File: config.mk
export PLATFORM = ihp-sg13g2
export DESIGN_NAME = traffic_lane
export DESIGN_NICKNAME = d
export VERILOG_FILES = /design/src/rtl/traffic_lane.sv
export SDC_FILE = /design/constraint.sdc
export NUM_CORES = 1
export LEC_CHECK = 0
export ABC_CLOCK_PERIOD_IN_PS = 2700
export BUFFER_PORTS_ARGS = -buffer_cell sg13g2_buf_1
export CORE_ASPECT_RATIO = 1.25
export CORE_MARGIN = 24
export CORE_UTILIZATION = 34
export DETAILED_ROUTE_END_ITERATION = 10
export PLACE_DENSITY = 0.61
export SLEW_MARGIN = 40
export SYNTH_ARGS = -nofsm -noshare
export SYNTH_HDL_FRONTEND = slang
export SYNTH_SLANG_ARGS = --single-unit
File: constraint.sdc
create_clock -name clk -period 2.7 [get_ports clk]
set_clock_uncertainty 0.15 [all_clocks]
set_input_delay 0.405 -clock clk [delete_from_list [all_inputs] [get_ports clk]]
set_output_delay 0.405 -clock clk [all_outputs]
set_load 0.005 [all_outputs]
File: src/rtl/traffic_lane.sv
// One scrolling row of cars for the LED playfield: a paced shift register fed by
// an LFSR car generator whose speed and density follow the difficulty level.
module traffic_lane #(
    parameter int         WIDTH       = 16,
    parameter int         DIR         = 0,
    parameter int         BASE_PERIOD = 8,
    parameter int         STEP        = 1,
    parameter int         MIN_PERIOD  = 2,
    parameter logic [7:0] SEED        = 8'hA5,
    parameter int         MAX_RUN     = 2
) (
    input  logic             clk,
    input  logic             reset,
    input  logic             tick,
    input  logic             reset_playfield,
    input  logic [2:0]       difficulty,
    output logic [WIDTH-1:0] lane,
    output logic             shift_strobe
);

    localparam int               RUN_W    = (MAX_RUN < 1) ? 1 : $clog2(MAX_RUN + 1);
    localparam logic [7:0]       SEED_EFF = (SEED == 8'h00) ? 8'h01 : SEED;
    localparam logic [10:0]      SPAN     = 11'(BASE_PERIOD - MIN_PERIOD);
    localparam logic [RUN_W-1:0] RUN_MAX  = RUN_W'(MAX_RUN);

    // Maximal-length taps 7,5,4,3: a nonzero state never maps to zero.
    function automatic logic [7:0] lfsr_next(input logic [7:0] cur);
        return {cur[6:0], cur[7] ^ cur[5] ^ cur[4] ^ cur[3]};
    endfunction

    logic [WIDTH-1:0] lane_r;
    logic [7:0]       div_cnt_r;
    logic [7:0]       lfsr_r;
    logic [RUN_W-1:0] run_cnt_r;
    logic             shift_strobe_r;

    logic [10:0]      step_prod_s;
    logic [7:0]       period_s;
    logic [3:0]       density_s;
    logic             shift_s;
    logic             enter_s;
    logic [WIDTH-1:0] next_lane_s;

    // Period and density from difficulty; the period saturates at its floor.
    always_comb begin
        step_prod_s = 11'(STEP) * {8'd0, difficulty};
        if (step_prod_s >= SPAN) begin
            period_s = 8'(MIN_PERIOD);
        end else begin
            period_s = 8'(11'(BASE_PERIOD) - step_prod_s);
        end
        if (difficulty >= 3'd4) begin
            density_s = 4'd6;
        end else begin
            density_s = {1'b0, difficulty} + 4'd2;
        end
    end

    // Shift decision and the bit entering the row; a full run forces a gap.
    always_comb begin
        shift_s = tick && (div_cnt_r >= (period_s - 8'd1));
        if (run_cnt_r == RUN_MAX) begin
            enter_s = 1'b0;
        end else begin
            enter_s = ({1'b0, lfsr_r[2:0]} < density_s);
        end
        if (DIR == 0) begin
            next_lane_s = {enter_s, lane_r[WIDTH-1:1]};
        end else begin
            next_lane_s = {lane_r[WIDTH-2:0], enter_s};
        end
    end

    // Lane state; a playfield clear keeps the LFSR running so rounds differ.
    always_ff @(posedge clk) begin
        if (reset) begin
            lane_r         <= {WIDTH{1'b0}};
            div_cnt_r      <= 8'd0;
            run_cnt_r      <= {RUN_W{1'b0}};
            shift_strobe_r <= 1'b0;
            lfsr_r         <= SEED_EFF;
        end else if (reset_playfield) begin
            lane_r         <= {WIDTH{1'b0}};
            div_cnt_r      <= 8'd0;
            run_cnt_r      <= {RUN_W{1'b0}};
            shift_strobe_r <= 1'b0;
        end else if (shift_s) begin
            lane_r         <= next_lane_s;
            div_cnt_r      <= 8'd0;
            run_cnt_r      <= enter_s ? (run_cnt_r + RUN_W'(1)) : {RUN_W{1'b0}};
            lfsr_r         <= lfsr_next(lfsr_r);
            shift_strobe_r <= 1'b1;
        end else begin
            if (tick) begin
                div_cnt_r <= div_cnt_r + 8'd1;
            end else begin
                div_cnt_r <= div_cnt_r;
            end
            shift_strobe_r <= 1'b0;
        end
    end

    assign lane         = lane_r;
    assign shift_strobe = shift_strobe_r;

endmodule

==> results of run 1 <==
flip-flops by register name, indices dropped and copies added (netlist names):
register / count
lane: 16
run_cnt_r: 2
div_cnt_r: 8
lfsr_r: 8
shift_strobe: 1
routing by layer:
layer   share of wire (%)  routed length (µm)  track usage (%)
Metal3                 39                1993            4.947
Metal4                1.2                  59                0
Metal2                 59                3005            10.64
Metal5                  0                   0                0
final cells by class:
class                           count  area (µm²)  share of cell area, %
Sequential cell                    35        1715                  47.13
Clock buffer                        9       130.6                  3.591
Tie cell                           35       254.0                  6.983
Timing Repair Buffer               32       232.2                  6.384
Multi-Input combinational cell    115        1198                  32.92
Clock inverter                      5       27.22                 0.7481
Inverter                           15       81.65                  2.244
cell families after synthesis:
group                  count (synthesis)
AND/OR/NAND/NOR                       68
multiplexers                           7
other                                  1
flip-flops                            35
AO/OA/AOI/OAI                         31
buffers and inverters                 23
XOR/XNOR                               9
power breakdown:
part           internal [mW]  total [mW]  switching, mW
Clock                  0.127       0.250          0.122
Sequential             0.694       0.695        0.00116
Combinational        0.00855      0.0326         0.0240
Total                  0.830       0.978          0.147
worst max-delay path, stage by stage:
cell      delay [ns]
buf_1           0.08
o21ai_1         0.10
a221oi_1        0.11
or4_1           0.27
buf_1           0.18
a21oi_2         0.11
buf_1           0.17
a21o_1          0.15
Yosys cell counts:
cell type / instances
a21o_1: 9
a21oi_1: 10
a21oi_2: 1
a221oi_1: 1
and2_1: 3
and3_1: 1
buf_1: 3
buf_2: 3
buf_4: 2
dfrbpq_1: 35
inv_1: 15
mux2_1: 7
nand2_1: 7
nand2b_1: 1
nand3_1: 3
nand4_1: 6
nor2_1: 18
nor2b_1: 9
nor3_1: 10
nor4_1: 3
nor4_2: 1
o21ai_1: 10
or2_1: 4
or4_1: 2
tiehi: 1
xnor2_1: 6
xor2_1: 3
metrics by stage:
step	cells	total power [mW]	util, %	hold WS (ns)
6_report	246	0.9778	41.95	0.1557
3_3_place_gp	232	0.7352	40.13	0.1413
2_1_floorplan	208	0.7258	-	0.1199
5_1_grt	246	1.012	41.95	0.1763
4_1_cts	246	0.9856	41.95	0.1594
3_5_place_dp	232	0.7356	40.13	0.1467
path summary, 6_finish.rpt:
| kind | start | end | slack (ns) | cells past startpoint |
|---|---|---|---|---|
| max | difficulty[1] | lane[5] | 1.09 | 8 |
| max reg2reg | div_cnt_r[3] | lane[5] | 1.10 | 6 |
| min reg2reg | div_cnt_r[6] | div_cnt_r[6] | 0.16 | 2 |
| min | div_cnt_r[6] | div_cnt_r[6] | 0.16 | 2 |
==> qor.csv, run 1 <==
metric,value,unit
numCtsBuffers,9,
path_class,in2reg,
worst_ep_required_time,2.66,ns
cts_resized,0,
grt_max_degree,9,
critPathCaptureType,flip-flop,
htreeDepth,3,
drv_fanout,0,
synth-compound-area-share,10.55,%
place.gp.congestion,0.4865,
syn_inst,174,
synth_xor_area_share,4.243,%
num-nets-final,250,
synth_top_area_share,55.69,%
core,0.008671,mm²
antenna_found_initial,0,
drt-initial-drc-count,87,
fp-row-count,27,
hold_violations,0,
syn-cell-area,0.003079,mm²
ant_nets,0,
maxCapViolCount,0,
synth_comb_area_leader,simple AND/OR/NAND/NOR gates,
setup_ws,1.091,ns
power.leakage,320.1,nW
p_per_area,268.8,mW/mm²
area_growth_syn_to_layout,18.15,%
initial_utilization,35.51,%
die_y,154.4,µm
wl_per_cell,20.56,µm
gr-usage-all-layers,3.731,%
dpl_cell_area,0.003480,mm²
dp_slack,0.8443,ns
yosys.area_share.simple,19.98,%
seq_area_frac_synth,55.69,%
ios,24,
grt_first_pass_wirelength,8.215,mm
ys_types,27,
hpwlAfterDp,3.883,mm
yosysTopAreaCell,dfrbpq_1,
slew_viol_final,0,
clockRootBuffer,buf_4,
start_kind,primary input,
ys_warn_count,1,
num_tap_cells,0,
path_clk_slew,0.04,ns
synth.area.mux_share,4.125,%
first_pass_iters,4,
drc,0,
fin_area,0.003638,mm²
num_antenna_cells,0,
grt_pass1_vias,1314,
ctsHoldBuffers,0,
overflow,0,
timing.fmax,621.6,MHz
postSynthAreaPerCell,17.70,µm²
max-clock-path-buffers,2,
cts_sinks,35,
vias,1266,
post-route-period-util,59.58,%
drive_gt1_share,4.472,%
rsz0062_at_grt,false,
ir_drop,0.001636,V
n_fill_cell,562,
dieArea,0.02055,mm²
most-common-layout-cells,"dfrbpq_1 (35), tiehi (35), buf_1 (32)",
clk_latency,0.22,ns
setup_violations,0,
hold_path_class,reg2reg,
synth-seq-cells,35,
crit_arrival,1.57,ns
tns,0,ns
critPathMaxFanout,8,
post-cts-setup-buffers,0,
tightest_slew,0.4011,ns
vias_per_cell,5.146,
slew_headroom,84.00,%
drt-total-wl,5.057,mm
status,"complete, no violations",
die_w,133.1,µm
min_period,1.609,ns
cts_tree,built,
synthTopCellsByArea,"dfrbpq_1 (56%), nor2_1 (4.2%), mux2_1 (4.1%), a21o_1 (3.7%), a21oi_1 (2.9%)",
port_buffers,23,
Note: power is estimated with default switching activity, not from simulation.
==> run 2, diff against run 1 <==
--- a/config.mk
+++ b/config.mk
@@ -5,13 +5,13 @@
 export SDC_FILE = /design/constraint.sdc
 export NUM_CORES = 1
 export LEC_CHECK = 0
-export ABC_CLOCK_PERIOD_IN_PS = 2700
+export ABC_CLOCK_PERIOD_IN_PS = 1400
 export BUFFER_PORTS_ARGS = -buffer_cell sg13g2_buf_1
 export CORE_ASPECT_RATIO = 1.25
 export CORE_MARGIN = 24
 export CORE_UTILIZATION = 34
 export DETAILED_ROUTE_END_ITERATION = 10
-export PLACE_DENSITY = 0.61
+export PLACE_DENSITY = 0.63
 export SLEW_MARGIN = 40
 export SYNTH_ARGS = -nofsm -noshare
 export SYNTH_HDL_FRONTEND = slang
==> constraint.sdc (replaced) <==
create_clock -name clk -period 1.4 [get_ports clk]
set_clock_uncertainty 0.15 [all_clocks]
set_input_delay 0.21 -clock clk [delete_from_list [all_inputs] [get_ports clk]]
set_output_delay 0.21 -clock clk [all_outputs]
set_load 0.005 [all_outputs]
==> run 2 against run 1 <==
Net effect:
- utilization up 1.7 points
- first-iteration DRC count up 44%
- critical path type is now reg2reg
- power up 94%
- count of clock-buffer cells in the layout unchanged
- routed wire length up 0.59%
- clock power up 94%
- critical endpoint is now lane[6]
- sequential share of layout area down 1.8 points
- sequential cell count unchanged
- die area unchanged
- combinational power up 120%
- sequential power up 93%
==> qor.csv, run 2 (synthesis results as in run 1) <==
metric,value,unit,change
cpLargestDelayFamily,simple AND/OR/NAND/NOR gates,,
cts_sinks,35,,unchanged
worstHoldStart,reset,,
p_total,1.901,mW,+94%
start_kind,flip-flop,,
post-cts-setup-buffers,0,,unchanged
min_to,lfsr_r[0],,
min_path_cells,3,,+1
wl_per_cell,19.72,µm,-4.1%
vias,1315,,+3.9%
cpPeakStageDelay,0.24,ns,-0.03 ns
first_pass_iters,4,,unchanged
max-clock-path-buffers,2,,unchanged
ios,24,,unchanged
utilization,43.69,%,+1.7 points
cts_tree,built,,
grt_max_degree,9,,unchanged
power_frac_comb,3.9,%,+0.6 points
crit_chain,or4_1 -> nor4_2 -> o21ai_1 -> buf_4 -> o21ai_1,,
path_class,reg2reg,,
slew_viol_final,0,,unchanged
critical_path.most_common_cell,o21ai_1,,
ant_nets,0,,unchanged
drive_gt1_share,7.364,%,+2.9 points
cp_num_cells,5,,-3
num_antenna_cells,0,,unchanged
area.sequential,0.001716,mm²,+0.11%
num-nets-final,262,,+4.8%
area_growth_syn_to_layout,23.04,%,
cp_num_buf_inv,1,,-2
numCtsBuffers,9,,unchanged
clkPwrFrac,25.6,%,about the same
r2r_setup_slack,0.11,ns,-0.99 ns
fp-row-count,27,,unchanged
core,0.008671,mm²,unchanged
tns,0,ns,unchanged
r2r_start,div_cnt_r[3],,
tightest_slew,0.2469,ns,-0.1542 ns
power.leakage,315.7,nW,-1.4%
worst_ep_required_time,1.34,ns,-1.32 ns
die_y,154.4,µm,unchanged
wl_metal4,174,µm,+190%
p_per_area,501.8,mW/mm²,+87%
fin_hold_ws,0.08384,ns,-0.07184 ns
crit_arrival,1.23,ns,-0.34 ns
wl_metal3,1.879,mm,-5.7%
timing.rr.end,lane[6],,
cts_resized,0,,unchanged
p_seq_share,70.6,%,-0.5 points
initial_utilization,35.51,%,unchanged
clk_latency,0.23,ns,about the same
gr-usage-all-layers,3.785,%,+0.054 points
critPathCaptureType,flip-flop,,
place.gp.congestion,0.4848,,-0.35%
most-common-layout-cells,"buf_1 (38), tiehi (35), dfrbpq_1 (34)",,
reg2regPathDepth,5,,-1
port_buffers,23,,unchanged
timing.fmax,773.2,MHz,
n_fill_cell,546,,-2.8%
p_sw,0.2902,mW,+97%
drt-total-wl,5.087,mm,+0.59%
metal2_length,3.034,mm,+0.97%
ctsHoldBuffers,0,,unchanged
maxCapViolCount,0,,unchanged
min_period,1.293,ns,
critPathMaxFanout,6,,-2
die_w,133.1,µm,unchanged
ir_drop,0.002596,V,+59%
hold_path_class,in2reg,,
drc,0,,unchanged
drv_fanout,0,,unchanged
overflow,0,,unchanged
path_clk_slew,0.04,ns,about the same
rsz0062_at_grt,false,,
post-route-period-util,92.39,%,
final_common_cell,buf_1,,
grt_first_pass_wirelength,8.359,mm,+1.8%
dieArea,0.02055,mm²,unchanged
clockRootBuffer,buf_4,,
htreeDepth,3,,unchanged
p_int,1.610,mW,+94%
vias_per_cell,5.097,,-0.96%
switching_share,15.27,%,+0.21 points
drt-initial-drc-count,125,,+44%
crit_slowest_cell,or4_1,,
setup_violations,0,,unchanged
grt_pass1_vias,1360,,+3.5%
slew_headroom,90.15,%,+6.1 points
antenna_found_initial,0,,unchanged
hold_violations,0,,unchanged
num_tap_cells,0,,unchanged
multi_input_area,0.001199,mm²,+0.15%
status,"complete, no violations",,
hpwlAfterDp,3.923,mm,+1.0%
largest_reg_flops,16,,unchanged
==> run 2: tightest hold or removal path: stages <==
cell	delay, ns
buf_1	0.09
nor2_1	0.07
o21ai_1	0.06
==> run 2: cell type report <==
cell class / count / area share, %
Sequential cell: 35 / 45.31
Multi-Input combinational cell: 115 / 31.66
Timing Repair Buffer: 44 / 10.01
Tie cell: 35 / 6.705
Clock buffer: 9 / 3.448
Inverter: 15 / 2.155
Clock inverter: 5 / 0.7184
==> run 2: power by group through the flow <==
| stage | Sequential [mW] | Combinational (mW) | Clock (mW) |
|---|---|---|---|
| after floorplan | 1.36 | 0.0434 | 0 |
| after global placement | 1.36 | 0.0712 | 0 |
| after detailed placement | 1.36 | 0.0720 | 0 |
| after CTS | 1.34 | 0.0723 | 0.502 |
| after global routing | 1.34 | 0.0825 | 0.553 |
| final | 1.34 | 0.0733 | 0.486 |
==> run 2: per-layer routing <==
layer	GRT usage, %	vias to the layer above	share of wire [%]
Metal3	5.051	23	37
Metal4	0	0	3.4
Metal1	-	744	-
Metal2	10.75	548	60
Metal5	0	-	0
==> run 2: worst max path at each step <==
stage | startpoint | to | slack (ns)
after floorplan | difficulty[1] | lfsr_r[1] | 0.15
after global placement | difficulty[1] | lane[10] | 0.03
after CTS | div_cnt_r[3] | lfsr_r[4] | 0.05
after global routing | div_cnt_r[0] | lfsr_r[4] | 0.004
after detailed placement | difficulty[2] | lfsr_r[4] | 0.01
final | div_cnt_r[3] | lane[6] | 0.11
==> run 2: through the flow <==
step,cell area (µm²),setup slack (ns),cells
4_1_cts,3783,0.04558,258
3_5_place_dp,3625,0.01166,244
3_3_place_gp,3625,0.03491,244
2_1_floorplan,3326,0.1535,208
6_report,3788,0.1066,258
5_1_grt,3788,0.004021,258
==> run 3, diff against run 2 <==
--- a/config.mk
+++ b/config.mk
@@ -11,7 +11,6 @@
 export CORE_MARGIN = 24
 export CORE_UTILIZATION = 34
 export DETAILED_ROUTE_END_ITERATION = 10
-export PLACE_DENSITY = 0.63
 export SLEW_MARGIN = 40
 export SYNTH_ARGS = -nofsm -noshare
 export SYNTH_HDL_FRONTEND = slang
==> run 3 against run 2 <==
Net effect:
- routed wire length increased by 1.5%
- design area down 0.67%
- critical endpoint is now lane[9]
- highest routed layer unchanged
- combinational power about the same
- largest cell class unchanged
- global-route usage hardly changed
- via count fell by 2.4%
- power hardly changed
==> qor.csv, run 3 (synthesis results as in run 1) <==
metric,value,unit,change
worstHoldStart,tick,,
cts_sinks,35,,unchanged
core,0.008671,mm²,unchanged
die_y,154.4,µm,unchanged
slew_viol_final,0,,unchanged
drv_fanout,0,,unchanged
tns,0,ns,unchanged
clk_latency,0.23,ns,about the same
gr-usage-all-layers,3.800,%,+0.015 points
first_pass_iters,4,,unchanged
rsz0062_at_grt,false,,
largest_reg_flops,16,,unchanged
initial_utilization,35.51,%,unchanged
place.gp.congestion,0.4810,,-0.78%
die_w,133.1,µm,unchanged
hold_violations,0,,unchanged
timing.rr.end,lane[9],,
final_cells,258,,unchanged
start_kind,flip-flop,,
cts_tree,built,,
slew_headroom,91.78,%,+1.6 points
ios,24,,unchanged
clockRootBuffer,buf_4,,
port_buffers,23,,unchanged
worst_ep_required_time,1.36,ns,+0.02 ns
wl_per_cell,20.01,µm,+1.5%
antenna_found_initial,0,,unchanged
critPathMaxFanout,8,,+2
max-clock-path-buffers,2,,unchanged
path_class,reg2reg,,
vias_per_cell,4.973,,-2.4%
ant_nets,0,,unchanged
maxCapViolCount,0,,unchanged
reg2regPathDepth,5,,unchanged
grt_first_pass_wirelength,8.366,mm,about the same
final_common_cell,buf_1,,
setup_violations,0,,unchanged
power.leakage,312.5,nW,-1.0%
crit_arrival,1.29,ns,+0.06 ns
htreeDepth,3,,unchanged
ir_drop,0.001862,V,-28%
min_to,div_cnt_r[0],,
ctsHoldBuffers,0,,unchanged
hold_path_class,in2reg,,
min_period,1.328,ns,+0.03456 ns
vias,1283,,-2.4%
numCtsBuffers,9,,unchanged
timing.fmax,753.0,MHz,-2.6%
area_growth_syn_to_layout,22.22,%,
drt-total-wl,5.163,mm,+1.5%
p_total,1.900,mW,about the same
drc,0,,unchanged
r2r_start,div_cnt_r[5],,
drive_gt1_share,6.977,%,-0.39 points
min_path_cells,3,,unchanged
path_clk_slew,0.04,ns,about the same
post-cts-setup-buffers,0,,unchanged
hpwlAfterDp,4.015,mm,+2.4%
num_tap_cells,0,,unchanged
r2r_setup_slack,0.07,ns,-0.03 ns
num-nets-final,262,,unchanged
fp-row-count,27,,unchanged
drt-initial-drc-count,61,,-51%
most-common-layout-cells,"buf_1 (38), dfrbpq_1 (35), tiehi (35)",,
status,"complete, no violations",,
tightest_slew,0.2062,ns,-0.04077 ns
post-route-period-util,94.86,%,+2.5 points
grt_pass1_vias,1365,,+0.37%
p_per_area,504.8,mW/mm²,+0.61%
grt_max_degree,9,,unchanged
overflow,0,,unchanged
dieArea,0.02055,mm²,unchanged
num_antenna_cells,0,,unchanged
critPathCaptureType,flip-flop,,
post-place-cells,244,,unchanged
[run 3: cell count changes in the layout (fill, tap and decap cells not counted)]
cell	delta
dfrbpq_2	-1
buf_4	+1
buf_2	+1
buf_8	-2
dfrbpq_1	+1
[run 3: worst max path at each step]
stage,from,to,cells after the start
floorplan,difficulty[1],lfsr_r[1],7
global placement,difficulty[1],lane[11],8
detailed placement,difficulty[1],lane[9],8
CTS,div_cnt_r[5],lfsr_r[4],4
global route,div_cnt_r[5],lane[0],5
finish,div_cnt_r[5],lane[9],5
[run 3: layout make-up]
cell class,count,area [µm²]
Clock inverter,5,27.22
Timing Repair Buffer,44,355.6
Multi-Input combinational cell,115,1199
Tie cell,35,254.0
Sequential cell,35,1715
Clock buffer,9,130.6
Fill cell,568,4908
Inverter,15,81.65
[run 3: critical path: stages (launching register included)]
cell and delay [ns]:
dfrbpq_1 0.21, or4_1 0.23, nor4_2 0.21, buf_1 0.22
nor3_1 0.08, a21o_1 0.11
[run 3: per-stage QoR]
| step | area [µm²] | setup slack (ns) | hold WS (ns) | utilization [%] |
|---|---|---|---|---|
| after global routing | 3763 | 0.0003630 | 0.1376 | 43.40 |
| after detailed placement | 3602 | -0.01176 | 0.1408 | 41.54 |
| after floorplan | 3326 | 0.1535 | 0.1199 | - |
| final | 3763 | 0.07203 | 0.1209 | 43.40 |
| after global placement | 3602 | 0.001690 | 0.1388 | 41.54 |
| after CTS | 3759 | 0.06715 | 0.1120 | 43.36 |
[run 3: what timing repair did]
| action | CTS | global route |
|---|---|---|
| endpoints found under the setup margin | 0 | 6 |
| gates resized for setup | 0 | 2 |
| hold endpoints to repair | 0 | 0 |
[run 3: power breakdown]
group          switching (mW)  internal (mW)
Sequential            0.00227           1.34
Combinational          0.0482         0.0248
Clock                   0.239          0.246
[run 3: per-layer routing]
| layer | global-route usage, % | wire [µm] |
|---|---|---|
| Metal5 | 0 | 0 |
| Metal4 | 0 | 78 |
| Metal3 | 4.999 | 1975 |
| Metal2 | 10.89 | 3110 |
